===== src/rtl/mkr_button_reader.sv =====
// -----------------------------------------------------------------------------
// mkr_button_reader
//
// Turns one raw push-button pin into clean press events. The pin is
// synchronised, debounced and then classified as a short press, a long press
// reaching its threshold, or a release after a long press. Events are held on
// a valid/ack handshake. A sticky overflow flag records an event that was lost
// because the previous one had not been consumed.
//
// Ports
//   iCLK        in   1  single clock for all logic
//   iRESET      in   1  synchronous reset, active-high
//   iBTN        in   1  raw asynchronous button pin
//   oLEVEL      out  1  debounced pressed state (1 = pressed, polarity-free)
//   oEVT_VALID  out  1  an event is pending
//   oEVT_CODE   out  2  01 short press, 10 long press reached, 11 long release
//   iEVT_ACK    in   1  consumer takes the pending event this cycle
//   oOVF        out  1  sticky: an event was dropped while one was pending
// -----------------------------------------------------------------------------
module mkr_button_reader #(
    parameter bit ACTIVE_LOW      = 1'b1,
    parameter int DEBOUNCE_CYCLES = 800000,
    parameter int LONG_CYCLES     = 80000000,
    parameter int CNT_W           = 27
) (
    input  logic       iCLK,
    input  logic       iRESET,
    input  logic       iBTN,
    output logic       oLEVEL,
    output logic       oEVT_VALID,
    output logic [1:0] oEVT_CODE,
    input  logic       iEVT_ACK,
    output logic       oOVF
);

    typedef enum logic [1:0] {
        IDLE    = 2'd0,
        PRESSED = 2'd1,
        LONG    = 2'd2
    } state_t;

    localparam logic [1:0] EVT_NONE    = 2'b00;
    localparam logic [1:0] EVT_SHORT   = 2'b01;
    localparam logic [1:0] EVT_LONG    = 2'b10;
    localparam logic [1:0] EVT_RELEASE = 2'b11;

    localparam logic [CNT_W-1:0] DB_LAST   = CNT_W'(DEBOUNCE_CYCLES - 1);
    localparam logic [CNT_W-1:0] LONG_LAST = CNT_W'(LONG_CYCLES - 1);

    // Synchroniser stores the polarity-corrected level, so 0 always means
    // "not pressed" and reset leaves the chain in the released state.
    logic sync_1;
    logic sync_2;
    logic p_sync;

    // NOTE: sequential state uses non-blocking assignments so every register
    // samples the pre-edge values of the others, independent of block order.
    always_ff @(posedge iCLK) begin
        if (iRESET) begin
            sync_1 <= 1'b0;
            sync_2 <= 1'b0;
        end else begin
            sync_1 <= iBTN ^ ACTIVE_LOW;
            sync_2 <= sync_1;
        end
    end

    assign p_sync = sync_2;

    // Debounce: a new level must persist DEBOUNCE_CYCLES consecutive cycles.
    // The counter never passes DB_LAST, so it cannot wrap.
    logic [CNT_W-1:0] db_cnt;

    always_ff @(posedge iCLK) begin
        if (iRESET) begin
            db_cnt <= '0;
            oLEVEL <= 1'b0;
        end else if (p_sync == oLEVEL) begin
            db_cnt <= '0;
        end else if (db_cnt == DB_LAST) begin
            oLEVEL <= p_sync;
            db_cnt <= '0;
        end else begin
            db_cnt <= db_cnt + 1'b1;
        end
    end

    // Edge detection on the debounced level, one cycle after it changes.
    logic level_q;
    logic rise;
    logic fall;

    always_ff @(posedge iCLK) begin
        if (iRESET) begin
            level_q <= 1'b0;
        end else begin
            level_q <= oLEVEL;
        end
    end

    assign rise = oLEVEL & ~level_q;
    assign fall = ~oLEVEL & level_q;

    // Press classification FSM.
    state_t           state;
    state_t           state_next;
    logic [CNT_W-1:0] dur_cnt;
    logic [CNT_W-1:0] dur_next;
    logic             evt_fire;
    logic [1:0]       evt_new;

    always_ff @(posedge iCLK) begin
        if (iRESET) begin
            state   <= IDLE;
            dur_cnt <= '0;
        end else begin
            state   <= state_next;
            dur_cnt <= dur_next;
        end
    end

    // NOTE: every signal driven here gets a default first, so no path through
    // the case statement can leave one unassigned and infer a latch.
    always_comb begin
        state_next = state;
        dur_next   = dur_cnt;
        evt_fire   = 1'b0;
        evt_new    = EVT_NONE;
        unique case (state)
            IDLE: begin
                if (rise) begin
                    state_next = PRESSED;
                    dur_next   = '0;
                end
            end
            PRESSED: begin
                // A release coinciding with the long threshold counts as short.
                if (fall) begin
                    state_next = IDLE;
                    evt_fire   = 1'b1;
                    evt_new    = EVT_SHORT;
                end else if (dur_cnt == LONG_LAST) begin
                    state_next = LONG;
                    evt_fire   = 1'b1;
                    evt_new    = EVT_LONG;
                end else begin
                    dur_next = dur_cnt + 1'b1;
                end
            end
            LONG: begin
                // dur_cnt holds at the threshold here, so it never wraps.
                if (fall) begin
                    state_next = IDLE;
                    evt_fire   = 1'b1;
                    evt_new    = EVT_RELEASE;
                end
            end
            default: begin
                state_next = IDLE;
            end
        endcase
    end

    // Event register and handshake. An ack in the same cycle as a new event
    // frees the slot, so the new event replaces the old one.
    always_ff @(posedge iCLK) begin
        if (iRESET) begin
            oEVT_VALID <= 1'b0;
            oEVT_CODE  <= EVT_NONE;
            oOVF       <= 1'b0;
        end else if (evt_fire) begin
            if (!oEVT_VALID || iEVT_ACK) begin
                oEVT_VALID <= 1'b1;
                oEVT_CODE  <= evt_new;
            end else begin
                oOVF <= 1'b1;
            end
        end else if (oEVT_VALID && iEVT_ACK) begin
            oEVT_VALID <= 1'b0;
            oEVT_CODE  <= EVT_NONE;
        end
    end

endmodule


===== config.mk =====
export PLATFORM = ihp-sg13g2
export DESIGN_NAME = mkr_button_reader
export DESIGN_NICKNAME = d
export VERILOG_FILES = /design/src/rtl/mkr_button_reader.sv
export SDC_FILE = /design/constraint.sdc
export NUM_CORES = 1
export LEC_CHECK = 0
export BUFFER_PORTS_ARGS = -buffer_cell sg13g2_buf_2
export CORE_ASPECT_RATIO = 2
export CORE_MARGIN = 20
export CORE_UTILIZATION = 60
export DETAILED_ROUTE_END_ITERATION = 8
export HOLD_SLACK_MARGIN = 0.12
export PLACE_DENSITY = 0.84
export SLEW_MARGIN = 20
export SYNTH_ARGS = -nofsm -noshare
export SYNTH_HDL_FRONTEND = slang
export SYNTH_SLANG_ARGS = --single-unit

===== constraint.sdc =====
create_clock -name iCLK -period 1.8 [get_ports iCLK]
set_input_delay 0.09 -clock iCLK [delete_from_list [all_inputs] [get_ports iCLK]]
set_output_delay 0.09 -clock iCLK [all_outputs]
set_load 0.005 [all_outputs]

=== Word level (Yosys, flattened, before mapping) ===
Cells that the tools add are included.

* Bits in registers: 64
* Input bits: 4
* Output and inout bits: 5

* Add/subtract/negate cells: 2
* Equal/unequal tests: 11
* Muxes and demuxes: 23
* Bitwise operators: 7
* Reductions and logical operators: 12

{| class="wikitable"
|+ Operators by type and width
! cell !! count
|-
| 27-bit 2-to-1 mux || 3
|-
| 27-bit by 1-bit adder with 27-bit output (second input constant) || 2
|-
| 27-bit one-hot mux with 2 select lines || 1
|-
| 27-bit by 20-bit == test with 1-bit output (second input constant) || 1
|-
| 27-bit == test (second input constant) || 1
|-
| 2-bit 2-to-1 mux || 10
|-
| 2-bit inequality test (second input constant) || 4
|-
| 1-bit 2-to-1 mux || 6
|-
| 2-bit one-hot mux with 3 select lines || 1
|-
| 2-bit AND reduction || 3
|-
| 1-bit NOT || 5
|-
| 2-bit one-hot mux with 2 select lines || 1
|-
| 4-bit AND reduction || 1
|-
| 2-bit nonzero test || 2
|-
| 3-bit inequality test (second input constant) || 1
|-
| 3-bit AND reduction || 1
|-
| 3-bit OR reduction || 1
|-
| 1-bit AND || 2
|-
| 2-bit by 1-bit == test with 1-bit output (second input constant) || 1
|-
| 2-bit == test (second input constant) || 1
|-
| 2-bit zero test || 1
|-
| 2-bit by 1-bit inequality test with 1-bit output (second input constant) || 1
|-
| 1-bit one-hot mux with 2 select lines || 1
|-
| 1-bit == test || 1
|-
| other kinds (3) || 3
|}

=== Longest topological paths before layout ===
Gate-level depths: netlist (run 1).

* Depth after elaboration: 6
* Gate-level depth with buffers: 7
* Depth with buffers taken out: 6

=== Worst setup path before layout (run 1) ===
No wires, ideal clock.

* Kind: register -> register
* Start: register dur_cnt[5]
* End: register dur_cnt[23]
* Library setup time: 0.118 ns
* Arrival: 1.180 ns
* Data required time: 1.682 ns
* Slack: 0.502 ns
* Stages on the path, launching flop included: 8
* Cells stage by stage: dfrbpq_1 -> nand4_1 -> nor2_2 -> nand3_1 -> a21oi_2 -> buf_8 -> a21o_1 -> and3_1

* Word-level cells in the longest chain between the ends: 4
* Elaborated cells on any way between the ends: 7
* Those cells by class: add/sub: 1; eq/ne: 2; mux: 3; reduce/logical: 1

{| class="wikitable"
|+ Ends and longest elaborated chain
! what !! line !! text
|-
| start: declaration || 107 || <nowiki>logic [CNT_W-1:0] dur_cnt;</nowiki>
|-
| start signal: assignment || 118 || <nowiki>dur_cnt <= dur_next;</nowiki>
|-
| 27-bit by 1-bit adder with 27-bit output || 147 || <nowiki>dur_next = dur_cnt + 1'b1;</nowiki>
|-
| 27-bit 2-to-1 mux || 142 || <nowiki>end else if (dur_cnt == LONG_LAST) begin</nowiki>
|-
| 27-bit 2-to-1 mux || 138 || <nowiki>if (fall) begin</nowiki>
|-
| 27-bit one-hot mux with 2 select lines || 129 || <nowiki>unique case (state)</nowiki>
|}

Parallel ways exist; a longest one is shown, timed or not. The select of a mux whose other input is x is not followed.
A chain may end at the register's enable or synchronous reset.

=== Worst setup path after layout (run 1) ===
* Start: register dur_cnt[10]
* End: register oOVF

* Word-level cells in the longest chain between the ends: 5

{| class="wikitable"
|+ Ends and longest elaborated chain
! what !! line !! text
|-
| 27-bit == test || 142 ||
|-
| 1-bit 2-to-1 mux || 142 ||
|-
| 1-bit 2-to-1 mux || 138 ||
|-
| 1-bit one-hot mux with 2 select lines || 129 ||
|-
| 2-bit AND reduction (no line) || n/a ||
|-
| end signal: assignment || 170 || <nowiki>oOVF <= 1'b0;</nowiki>
|-
| end signal: assignment || 176 || <nowiki>oOVF <= 1'b1;</nowiki>
|-
| end: declaration || 33 || <nowiki>output logic oOVF</nowiki>
|}

No other way between the ends.

==> results.json, run 1 <==
{
  "status": "finished, violations left",
  "violations": "max-fanout violations",
  "grt_max_degree": 17,
  "drv_fanout": 1,
  "synth_top_area_cell": "dfrbpq_1",
  "min_path_type": "flop to flop",
  "r2r-start": "dur_cnt[10]$_SDFFE_PP0P_",
  "clk_pin_slew_ns": 0.03,
  "fillCellCount": 449,
  "syn2layout_area_growth_pct": 17.6,
  "cts.sinks": 64,
  "maxSlewHeadroom_pct": 87.8,
  "final_nets": 466,
  "setup_tns_ns": 0,
  "drive_gt1_share_pct": 7.61,
  "placed_area_um2": 6620,
  "clock_latency_ns": 0.34,
  "setup_violations": 0,
  "finClkSkew_ns": 0.00592,
  "antenna_cells": 0,
  "whs_endpoint": "p_sync$_SDFF_PP0_",
  "fin_ws_ns": 0.108,
  "root_buffer": "buf_4",
  "numPortBuffers": 8,
  "wl_mm": 9.75,
  "cts_buffer_depth": 2,
  "io_pins": 9,
  "crit_chain": "nor4_1, and4_1, nand3_1, buf_1, nor2_1, o21ai_1, a21oi_1, dlygate4sd3_1",
  "rsz0062_at_grt": "false",
  "slew_violations": 0,
  "num_rows": 36,
  "overflow": 0,
  "start_kind": "flop",
  "maxCapViolCount": 0,
  "critPathSlowestCell": "dlygate4sd3_1",
  "routabilityCongestion": 0.453,
  "start_util_pct": 63.2,
  "grt_pass1_vias": 2552,
  "ys_types": 31,
  "firstDrtPassIters": 4,
  "num_vias": 2711,
  "yosysMostFrequentCell": "dfrbpq_1",
  "fin_crit_sh_pct": 94.0,
  "grt.total_usage_pct": 7.38,
  "cp_slowest_stage_delay_ns": 0.38,
  "dieArea_um2": 20300,
  "ys_ff_latch": 64,
  "powerDensity_nw_per_um2": 423,
  "antenna_left": 0,
  "viasPerCell": 5.89,
  "worstHoldStart": "sync_1$_SDFF_PP0_",
  "drt_iter0_drc": 229,
  "wl_per_cell_um": 21.2,
  "p_leak_nw": 186,
  "final_core_util_pct": 74.4,
  "dpl.hpwl_mm": 7.35,
  "avgSynthCellArea_um2": 17.0,
  "cts_buffers": 17,
  "netlist_instances": 357,
  "die_w_um": 111,
  "synth_area_leaders": "dfrbpq_1 52%, nor2_1 6.8%, xor2_1 5.7%",
  "required_ns": 2.02,
  "power_mw": 3.02,
  "critPathCaptureType": "flop",
  "drc": 0,
  "synth_commonest_cells": "64 x dfrbpq_1, 57 x nor2_1, 26 x nand3_1",
  "antenna_found_initial": 0,
  "grt_pass1_wl_mm": 16.2,
  "max_clock_freq_mhz": 591,
  "die_h_um": 182,
  "hold_viol": 0,
  "worstMarginPinSlew_ns": 0.306,
  "preCtsSetupSlack_ns": 0.107,
  "final_area_um2": 7140,
  "worstPathMaxFanout": 5,
  "tap-cell-count": 0,
  "crit_type": "flop to flop",
  "hold_depth": 1,
  "core-area_um2": 9600,
  "reg2regPathDepth": 8,
  "synth_top_area_share_pct": 51.6,
  "seq_area_frac_synth_pct": 51.6,
  "fin_crit_ns": 1.69,
  "syn_area_um2": 6070,
  "arrival_ns": 1.91,
  "irDropWorstVdd_mv": 2.62,
  "ys.flop_type": "dfrbpq_1",
  "timing.reg2reg.setup_slack_ns": 0.11,
  "cts_tree": "built",
  "ys_warn_count": 1,
  "r2r_end": "oOVF$_SDFFE_PP0P_",
  "htreeDepth": 4
}
-- layout by cell type (no fill, tap or decap), drive strengths merged --
cell type	n
xor2	24
nor4	9
or2	1
nor2b	8
xnor2	12
and2	21
inv	10
a221oi	2
a21oi	18
a21o	6
or3	5
nand2	16
a22oi	2
and3	6
dfrbpq	64
nand3	26
nand3b	4
tiehi	64
buf	47
nor3	6
nand2b	6
mux2	7
o21ai	9
nor2	58
and4	4
nand4	20
dlygate4sd3	5
-- per-layer routing --
metal | wire length, um | GRT usage, %
Metal5 | 0 | 0
Metal4 | 369 | 0
Metal3 | 2950 | 7.77
Metal2 | 6430 | 23.8
-- worst max path at each step --
| stage | startpoint | end | slack (ns) | depth (start not counted) |
|---|---|---|---|---|
| global placement | oLEVEL$_SDFFE_PP0P_ | dur_cnt[7]$_SDFFE_PP0P_ | 0.17 | 6 |
| detailed placement | oLEVEL$_SDFFE_PP0P_ | dur_cnt[6]$_SDFFE_PP0P_ | 0.11 | 6 |
| floorplan | dur_cnt[5]$_SDFFE_PP0P_ | dur_cnt[23]$_SDFFE_PP0P_ | 0.50 | 7 |
| CTS | dur_cnt[0]$_SDFFE_PP0P_ | oOVF$_SDFFE_PP0P_ | 0.07 | 8 |
| finish | dur_cnt[10]$_SDFFE_PP0P_ | oOVF$_SDFFE_PP0P_ | 0.11 | 8 |
| global route | dur_cnt[14]$_SDFFE_PP0P_ | oOVF$_SDFFE_PP0P_ | 0.007 | 8 |
-- metrics by stage --
stage | hold WS, ns | std cells
3_5_place_dp | 0.211 | 433
3_3_place_gp | 0.205 | 433
4_1_cts | 0.266 | 455
6_report | 0.271 | 460
5_1_grt | 0.268 | 460
2_1_floorplan | 0.146 | 420
-- repair_timing --
item / CTS / global route
resized for setup: 0 / 1
setup buffers: 0 / 5
hold endpoints to repair: 9 / 0
hold buffers: 5 / 0
endpoints found under the setup margin: 0 / 2
-- logic make-up after synthesis --
family	synth area share, %
buffers and inverters	2.63
flip-flops	51.6
multiplexers	2.09
AO/OA/AOI/OAI	6.22
AND/OR/NAND/NOR	28.7
other	0.120
XOR/XNOR	8.61
-- cell type report --
cell class | count | area [um2] | share of cell area, %
multi-input cells | 270 | 2780 | 38.9
inverters | 10 | 54.4 | 0.762
flip-flops and latches | 64 | 3140 | 43.9
repair buffers | 35 | 316 | 4.42
clock buffers | 17 | 392 | 5.49
tie cells | 64 | 464 | 6.50
-- worst max-delay path, delay by kind of cell, from the launching register on --
family                 cells  cell delay [ns]
AOI/OAI and AO/OA          2             0.17
buffers and inverters      2             0.54
and+or+nand+nor            4             0.64
DFF                        1             0.22
-- registers in the layout, indices dropped and copies added (netlist names) --
signal      flops
oLEVEL          1
oEVT_CODE       2
oOVF            1
state           2
db_cnt         27
p_sync          1
level_q         1
sync_1          1
oEVT_VALID      1
dur_cnt        27
-- report_power, final --
part	internal [mW]	switching, mW
combinational	0.0105	0.0311
sequential	1.93	0.00114
clock	0.669	0.381
total	2.61	0.413
(Power assumes the default switching activity.)
==> run 2, diff against run 1 <==
- CORE_UTILIZATION: 60 -> 55
- PLACE_DENSITY: 0.84 -> 0.81
- SLEW_MARGIN: 20 -> 0
- clock period: 1.8 -> 1.5 ns (I/O delays scaled with it)
==> results.json, run 2 (synthesis results as in run 1) <==
{
  "dpl.hpwl_mm": 7.13,
  "drc": 0,
  "die_w_um": 114,
  "critPathCaptureType": "flop",
  "num_vias": 2661,
  "antenna_cells": 0,
  "worstMarginPinSlew_ns": 0.261,
  "wl_mm": 9.53,
  "drt_iter0_drc": 169,
  "cts_tree": "built",
  "final_area_um2": 7540,
  "final_core_util_pct": 71.0,
  "fin_crit_sh_pct": 92.6,
  "fillCellCount": 491,
  "antenna_left": 0,
  "largestRegisters": "db_cnt (27), dur_cnt (27)",
  "placed_cells": 439,
  "max_clock_freq_mhz": 720,
  "start_util_pct": 57.2,
  "viasPerCell": 5.72,
  "setup_violations": 0,
  "status": "finished, violations left",
  "min_path_type": "flop to flop",
  "required_ns": 1.67,
  "dr_wl_metal3_mm": 2.89,
  "io_pins": 9,
  "root_buffer": "buf_8",
  "violations": "max-fanout violations",
  "holdWs_ns": 0.257,
  "num_rows": 38,
  "overflow": 0,
  "maxCapViolCount": 0,
  "finClkSkew_ns": 0.00450,
  "cts.sinks": 64,
  "numPortBuffers": 8,
  "irDropWorstVdd_mv": 6.02,
  "grt.total_usage_pct": 6.71,
  "critPathSlowestCell": "nand4_1",
  "firstDrtPassIters": 4,
  "syn2layout_area_growth_pct": 24.2,
  "cp_slowest_stage_delay_ns": 0.26,
  "hold_viol": 0,
  "clock_latency_ns": 0.29,
  "crit_chain": "nand4_1, nor2_2, nand3_1, a21oi_2, buf_2, or3_2, a21oi_1",
  "grt_max_degree": 17,
  "p_leak_nw": 235,
  "slew_violations": 0,
  "die_h_um": 189,
  "tap-cell-count": 0,
  "antenna_found_initial": 0,
  "worstPathMaxFanout": 8,
  "metal2_length_mm": 6.16,
  "start_kind": "flop",
  "cts_buffers": 17,
  "wl_metal4_um": 469,
  "clk_pin_slew_ns": 0.03,
  "maxSlewHeadroom_pct": 89.6,
  "fin_crit_ns": 1.39,
  "final_cell_mix": "64 x dfrbpq_1, 64 x tiehi, 56 x nor2_1, 26 x nand3_1, 24 x xor2_1",
  "arrival_ns": 1.56,
  "crit_type": "flop to flop",
  "final_nets": 471,
  "powerDensity_nw_per_um2": 603,
  "dieArea_um2": 21600,
  "rsz0062_at_grt": "true",
  "drv_fanout": 1,
  "htreeDepth": 4,
  "wl_per_cell_um": 20.5,
  "routabilityCongestion": 0.453,
  "core-area_um2": 10600,
  "grt_pass1_vias": 2606,
  "stdcell_count": 465,
  "placed_area_um2": 6680,
  "grt_pass1_wl_mm": 15.8,
  "cts_buffer_depth": 2,
  "drive_gt1_share_pct": 9.03
}
[run 2: cell count changes in the layout (fill, tap and decap cells not counted), sizes merged]
cell         delta
buf             +7
dlygate4sd3     -2
[run 2: worst paths after layout]
check	slack [ns]	start	cells past startpoint	end
max	0.11	dur_cnt[1]$_SDFFE_PP0P_	7	dur_cnt[26]$_SDFFE_PP0P_
min	0.26	sync_1$_SDFF_PP0_	1	p_sync$_SDFF_PP0_
max reg2reg	0.11	dur_cnt[1]$_SDFFE_PP0P_	7	dur_cnt[26]$_SDFFE_PP0P_
min reg2reg	0.26	sync_1$_SDFF_PP0_	1	p_sync$_SDFF_PP0_
[run 2: report_power, final]
part / switching, mW / internal, mW / total (mW)
clock network: 0.590 / 1.59 / 2.18
registers: 0.00132 / 2.31 / 2.32
logic: 0.0366 / 0.0121 / 0.0487
[run 2: area by class of cell]
class,instances,area [um2],area share (%)
clock buffer,17,749,9.94
tie,64,464,6.16
timing repair buffer,40,356,4.71
multi-input combinational,270,2780,36.9
sequential,64,3140,41.6
inverter,10,54.4,0.722
[run 2: per-layer routing]
| metal | track usage, % | part of all wire, % | vias up |
|---|---|---|---|
| Metal3 | 7.61 | 30 | 82 |
| Metal1 | - | - | 1442 |
| Metal5 | 0 | 0.042 | - |
| Metal2 | 20.1 | 65 | 1135 |
| Metal4 | 0.431 | 4.9 | 2 |
[run 2: repair_timing]
| action | CTS | global route |
|---|---|---|
| setup buffers | 0 | 6 |
| endpoints found under the setup margin | 0 | 34 |
| hold endpoints to repair | 10 | 0 |
| hold buffers | 3 | 0 |
| resized for setup | 0 | 2 |
[run 2: worst max-delay path: cells and delay by family, from the launching register on]
kind            cells  cell delay (ns)
simple gates        4             0.67
flops               1             0.22
compound gates      2             0.22
buf+inv             1             0.16
[run 2: per-stage QoR]
step                setup TNS (ns)  total power [mW]  setup slack (ns)
global placement                 0              2.38            0.0433
finish                           0              4.55             0.111
detailed placement               0              2.38            0.0321
CTS                              0              4.57            0.0228
global route              -0.00542              4.66          -0.00542
floorplan                        0              2.37             0.202
==> run 3, diff against run 2 <==
- MAX_ROUTING_LAYER: not set -> Metal4
==> results.json, run 3 (synthesis results as in run 1) <==
{
  "num_rows": 38,
  "maxSlewHeadroom_pct": 89.6,
  "cp_slowest_stage_delay_ns": 0.25,
  "finClkSkew_ns": 0.00284,
  "drt_iter0_drc": 179,
  "grt_pass1_vias": 2642,
  "cp_num_buf_inv": 1,
  "critPathSlowestCell": "dfrbpq_1",
  "cts_buffers": 17,
  "status": "finished, violations left",
  "num_vias": 2654,
  "cts.sinks": 64,
  "power_mw": 4.54,
  "min_path_type": "flop to flop",
  "required_ns": 1.66,
  "critPathCaptureType": "flop",
  "antenna_left": 0,
  "drive_gt1_share_pct": 9.23,
  "preCtsSetupSlack_ns": 0.0321,
  "crit_chain": "nor2b_1, nand2_1, a21oi_1, buf_1, nand4_1, xor2_1, nor2_1",
  "wl_per_cell_um": 20.4,
  "grt_max_degree": 17,
  "cts_buffer_depth": 2,
  "worstPathMaxFanout": 8,
  "p_leak_nw": 234,
  "irDropWorstVdd_mv": 6.02,
  "start_kind": "flop",
  "cts_tree": "built",
  "max_clock_freq_mhz": 723,
  "violations": "max-fanout violations",
  "clk_pin_slew_ns": 0.03,
  "htreeDepth": 4,
  "syn2layout_area_growth_pct": 24.5,
  "fin_crit_ns": 1.38,
  "grt_pass1_wl_mm": 15.8,
  "r2r-start": "state[0]$_SDFFE_PP0P_",
  "slew_violations": 0,
  "start_util_pct": 57.2,
  "io_pins": 9,
  "fin_ws_ns": 0.117,
  "worstMarginPinSlew_ns": 0.260,
  "fillCellCount": 489,
  "fin_crit_sh_pct": 92.2,
  "stdcell_count": 466,
  "tap-cell-count": 0,
  "drv_fanout": 1,
  "drc": 0,
  "routabilityCongestion": 0.553,
  "placed_cells": 439,
  "numPortBuffers": 8,
  "regArea_um2": 3140,
  "cp_num_cells": 7,
  "hold_depth": 1,
  "antenna_found_initial": 0,
  "grt.total_usage_pct": 9.24,
  "reg2regPathDepth": 7,
  "wl_mm": 9.53,
  "viasPerCell": 5.70,
  "antenna_cells": 0,
  "path_delay_family": "simple AND/OR/NAND/NOR gates",
  "clock_latency_ns": 0.29,
  "crit_type": "flop to flop",
  "firstDrtPassIters": 4,
  "largestRegisters": "db_cnt (27), dur_cnt (27)",
  "maxCapViolCount": 0,
  "hold_viol": 0,
  "dpl.hpwl_mm": 7.13,
  "timing.reg2reg.setup_slack_ns": 0.12,
  "overflow": 0,
  "final_cell_mix": "64 x dfrbpq_1, 64 x tiehi, 56 x nor2_1, 26 x nand3_1, 24 x xor2_1",
  "setup_violations": 0,
  "final_nets": 472,
  "powerDensity_nw_per_um2": 601,
  "root_buffer": "buf_8",
  "die_h_um": 189,
  "worstHoldStart": "sync_1$_SDFF_PP0_",
  "dieArea_um2": 21600,
  "multiInputGateArea_um2": 2780,
  "arrival_ns": 1.54,
  "core-area_um2": 10600,
  "setup.worst_path.start": "state[0]$_SDFFE_PP0P_",
  "die_w_um": 114
}
run 3: changes by cell type in the layout (fill, tap and decap cells not counted):
cell | previous run | this run
buf_4 | 2 | 3
run 3: stage by stage:
| stage | cell area, um2 | TNS, ns | hold WS (ns) | util (%) |
|---|---|---|---|---|
| 3_3_place_gp | 6680 | 0 | 0.189 | 62.9 |
| 2_1_floorplan | 6530 | 0 | 0.131 | - |
| 6_report | 7560 | 0 | 0.260 | 71.2 |
| 3_5_place_dp | 6680 | 0 | 0.190 | 62.9 |
| 5_1_grt | 7560 | -0.00162 | 0.260 | 71.2 |
| 4_1_cts | 7470 | 0 | 0.250 | 70.4 |
run 3: final timing paths:
check / endpoint
hold / removal: p_sync$_SDFF_PP0_
hold reg to reg: p_sync$_SDFF_PP0_
setup reg to reg: dur_cnt[11]$_SDFFE_PP0P_
setup / recovery: dur_cnt[11]$_SDFFE_PP0P_
run 3: final cells by class:
| cell class | instances | area share (%) |
|---|---|---|
| Inverter | 10 | 0.720 |
| Clock buffer | 17 | 9.92 |
| Timing Repair Buffer | 41 | 4.90 |
| Tie cell | 64 | 6.15 |
| Multi-Input combinational cell | 270 | 36.8 |
| Sequential cell | 64 | 41.5 |
run 3: timing repair:
action / in CTS / in global routing
setup buffers: 0 / 7
gates resized for setup: 0 / 2
hold endpoints to repair: 10 / 0
endpoints found under the setup margin: 0 / 34
hold buffers: 3 / 0
run 3: per-layer routing:
layer	GRT usage, %	wire, um	up-vias
Metal2	19.9	6030	1129
Metal4	0.431	594	0
Metal1	-	-	1445
Metal3	7.77	2900	80
Metal5	-	0	-
run 3: power by group:
group	internal (mW)	switching, mW
clock network	1.59	0.588
logic	0.0121	0.0362
registers	2.31	0.00133
total	3.92	0.625
run 3: worst reg2reg max path, stage delays in order, from the launching register on:
cell	delay, ns
dfrbpq_1	0.25
nor2b_1	0.15
nand2_1	0.14
a21oi_1	0.10
buf_1	0.17
nand4_1	0.21
xor2_1	0.15
nor2_1	0.08
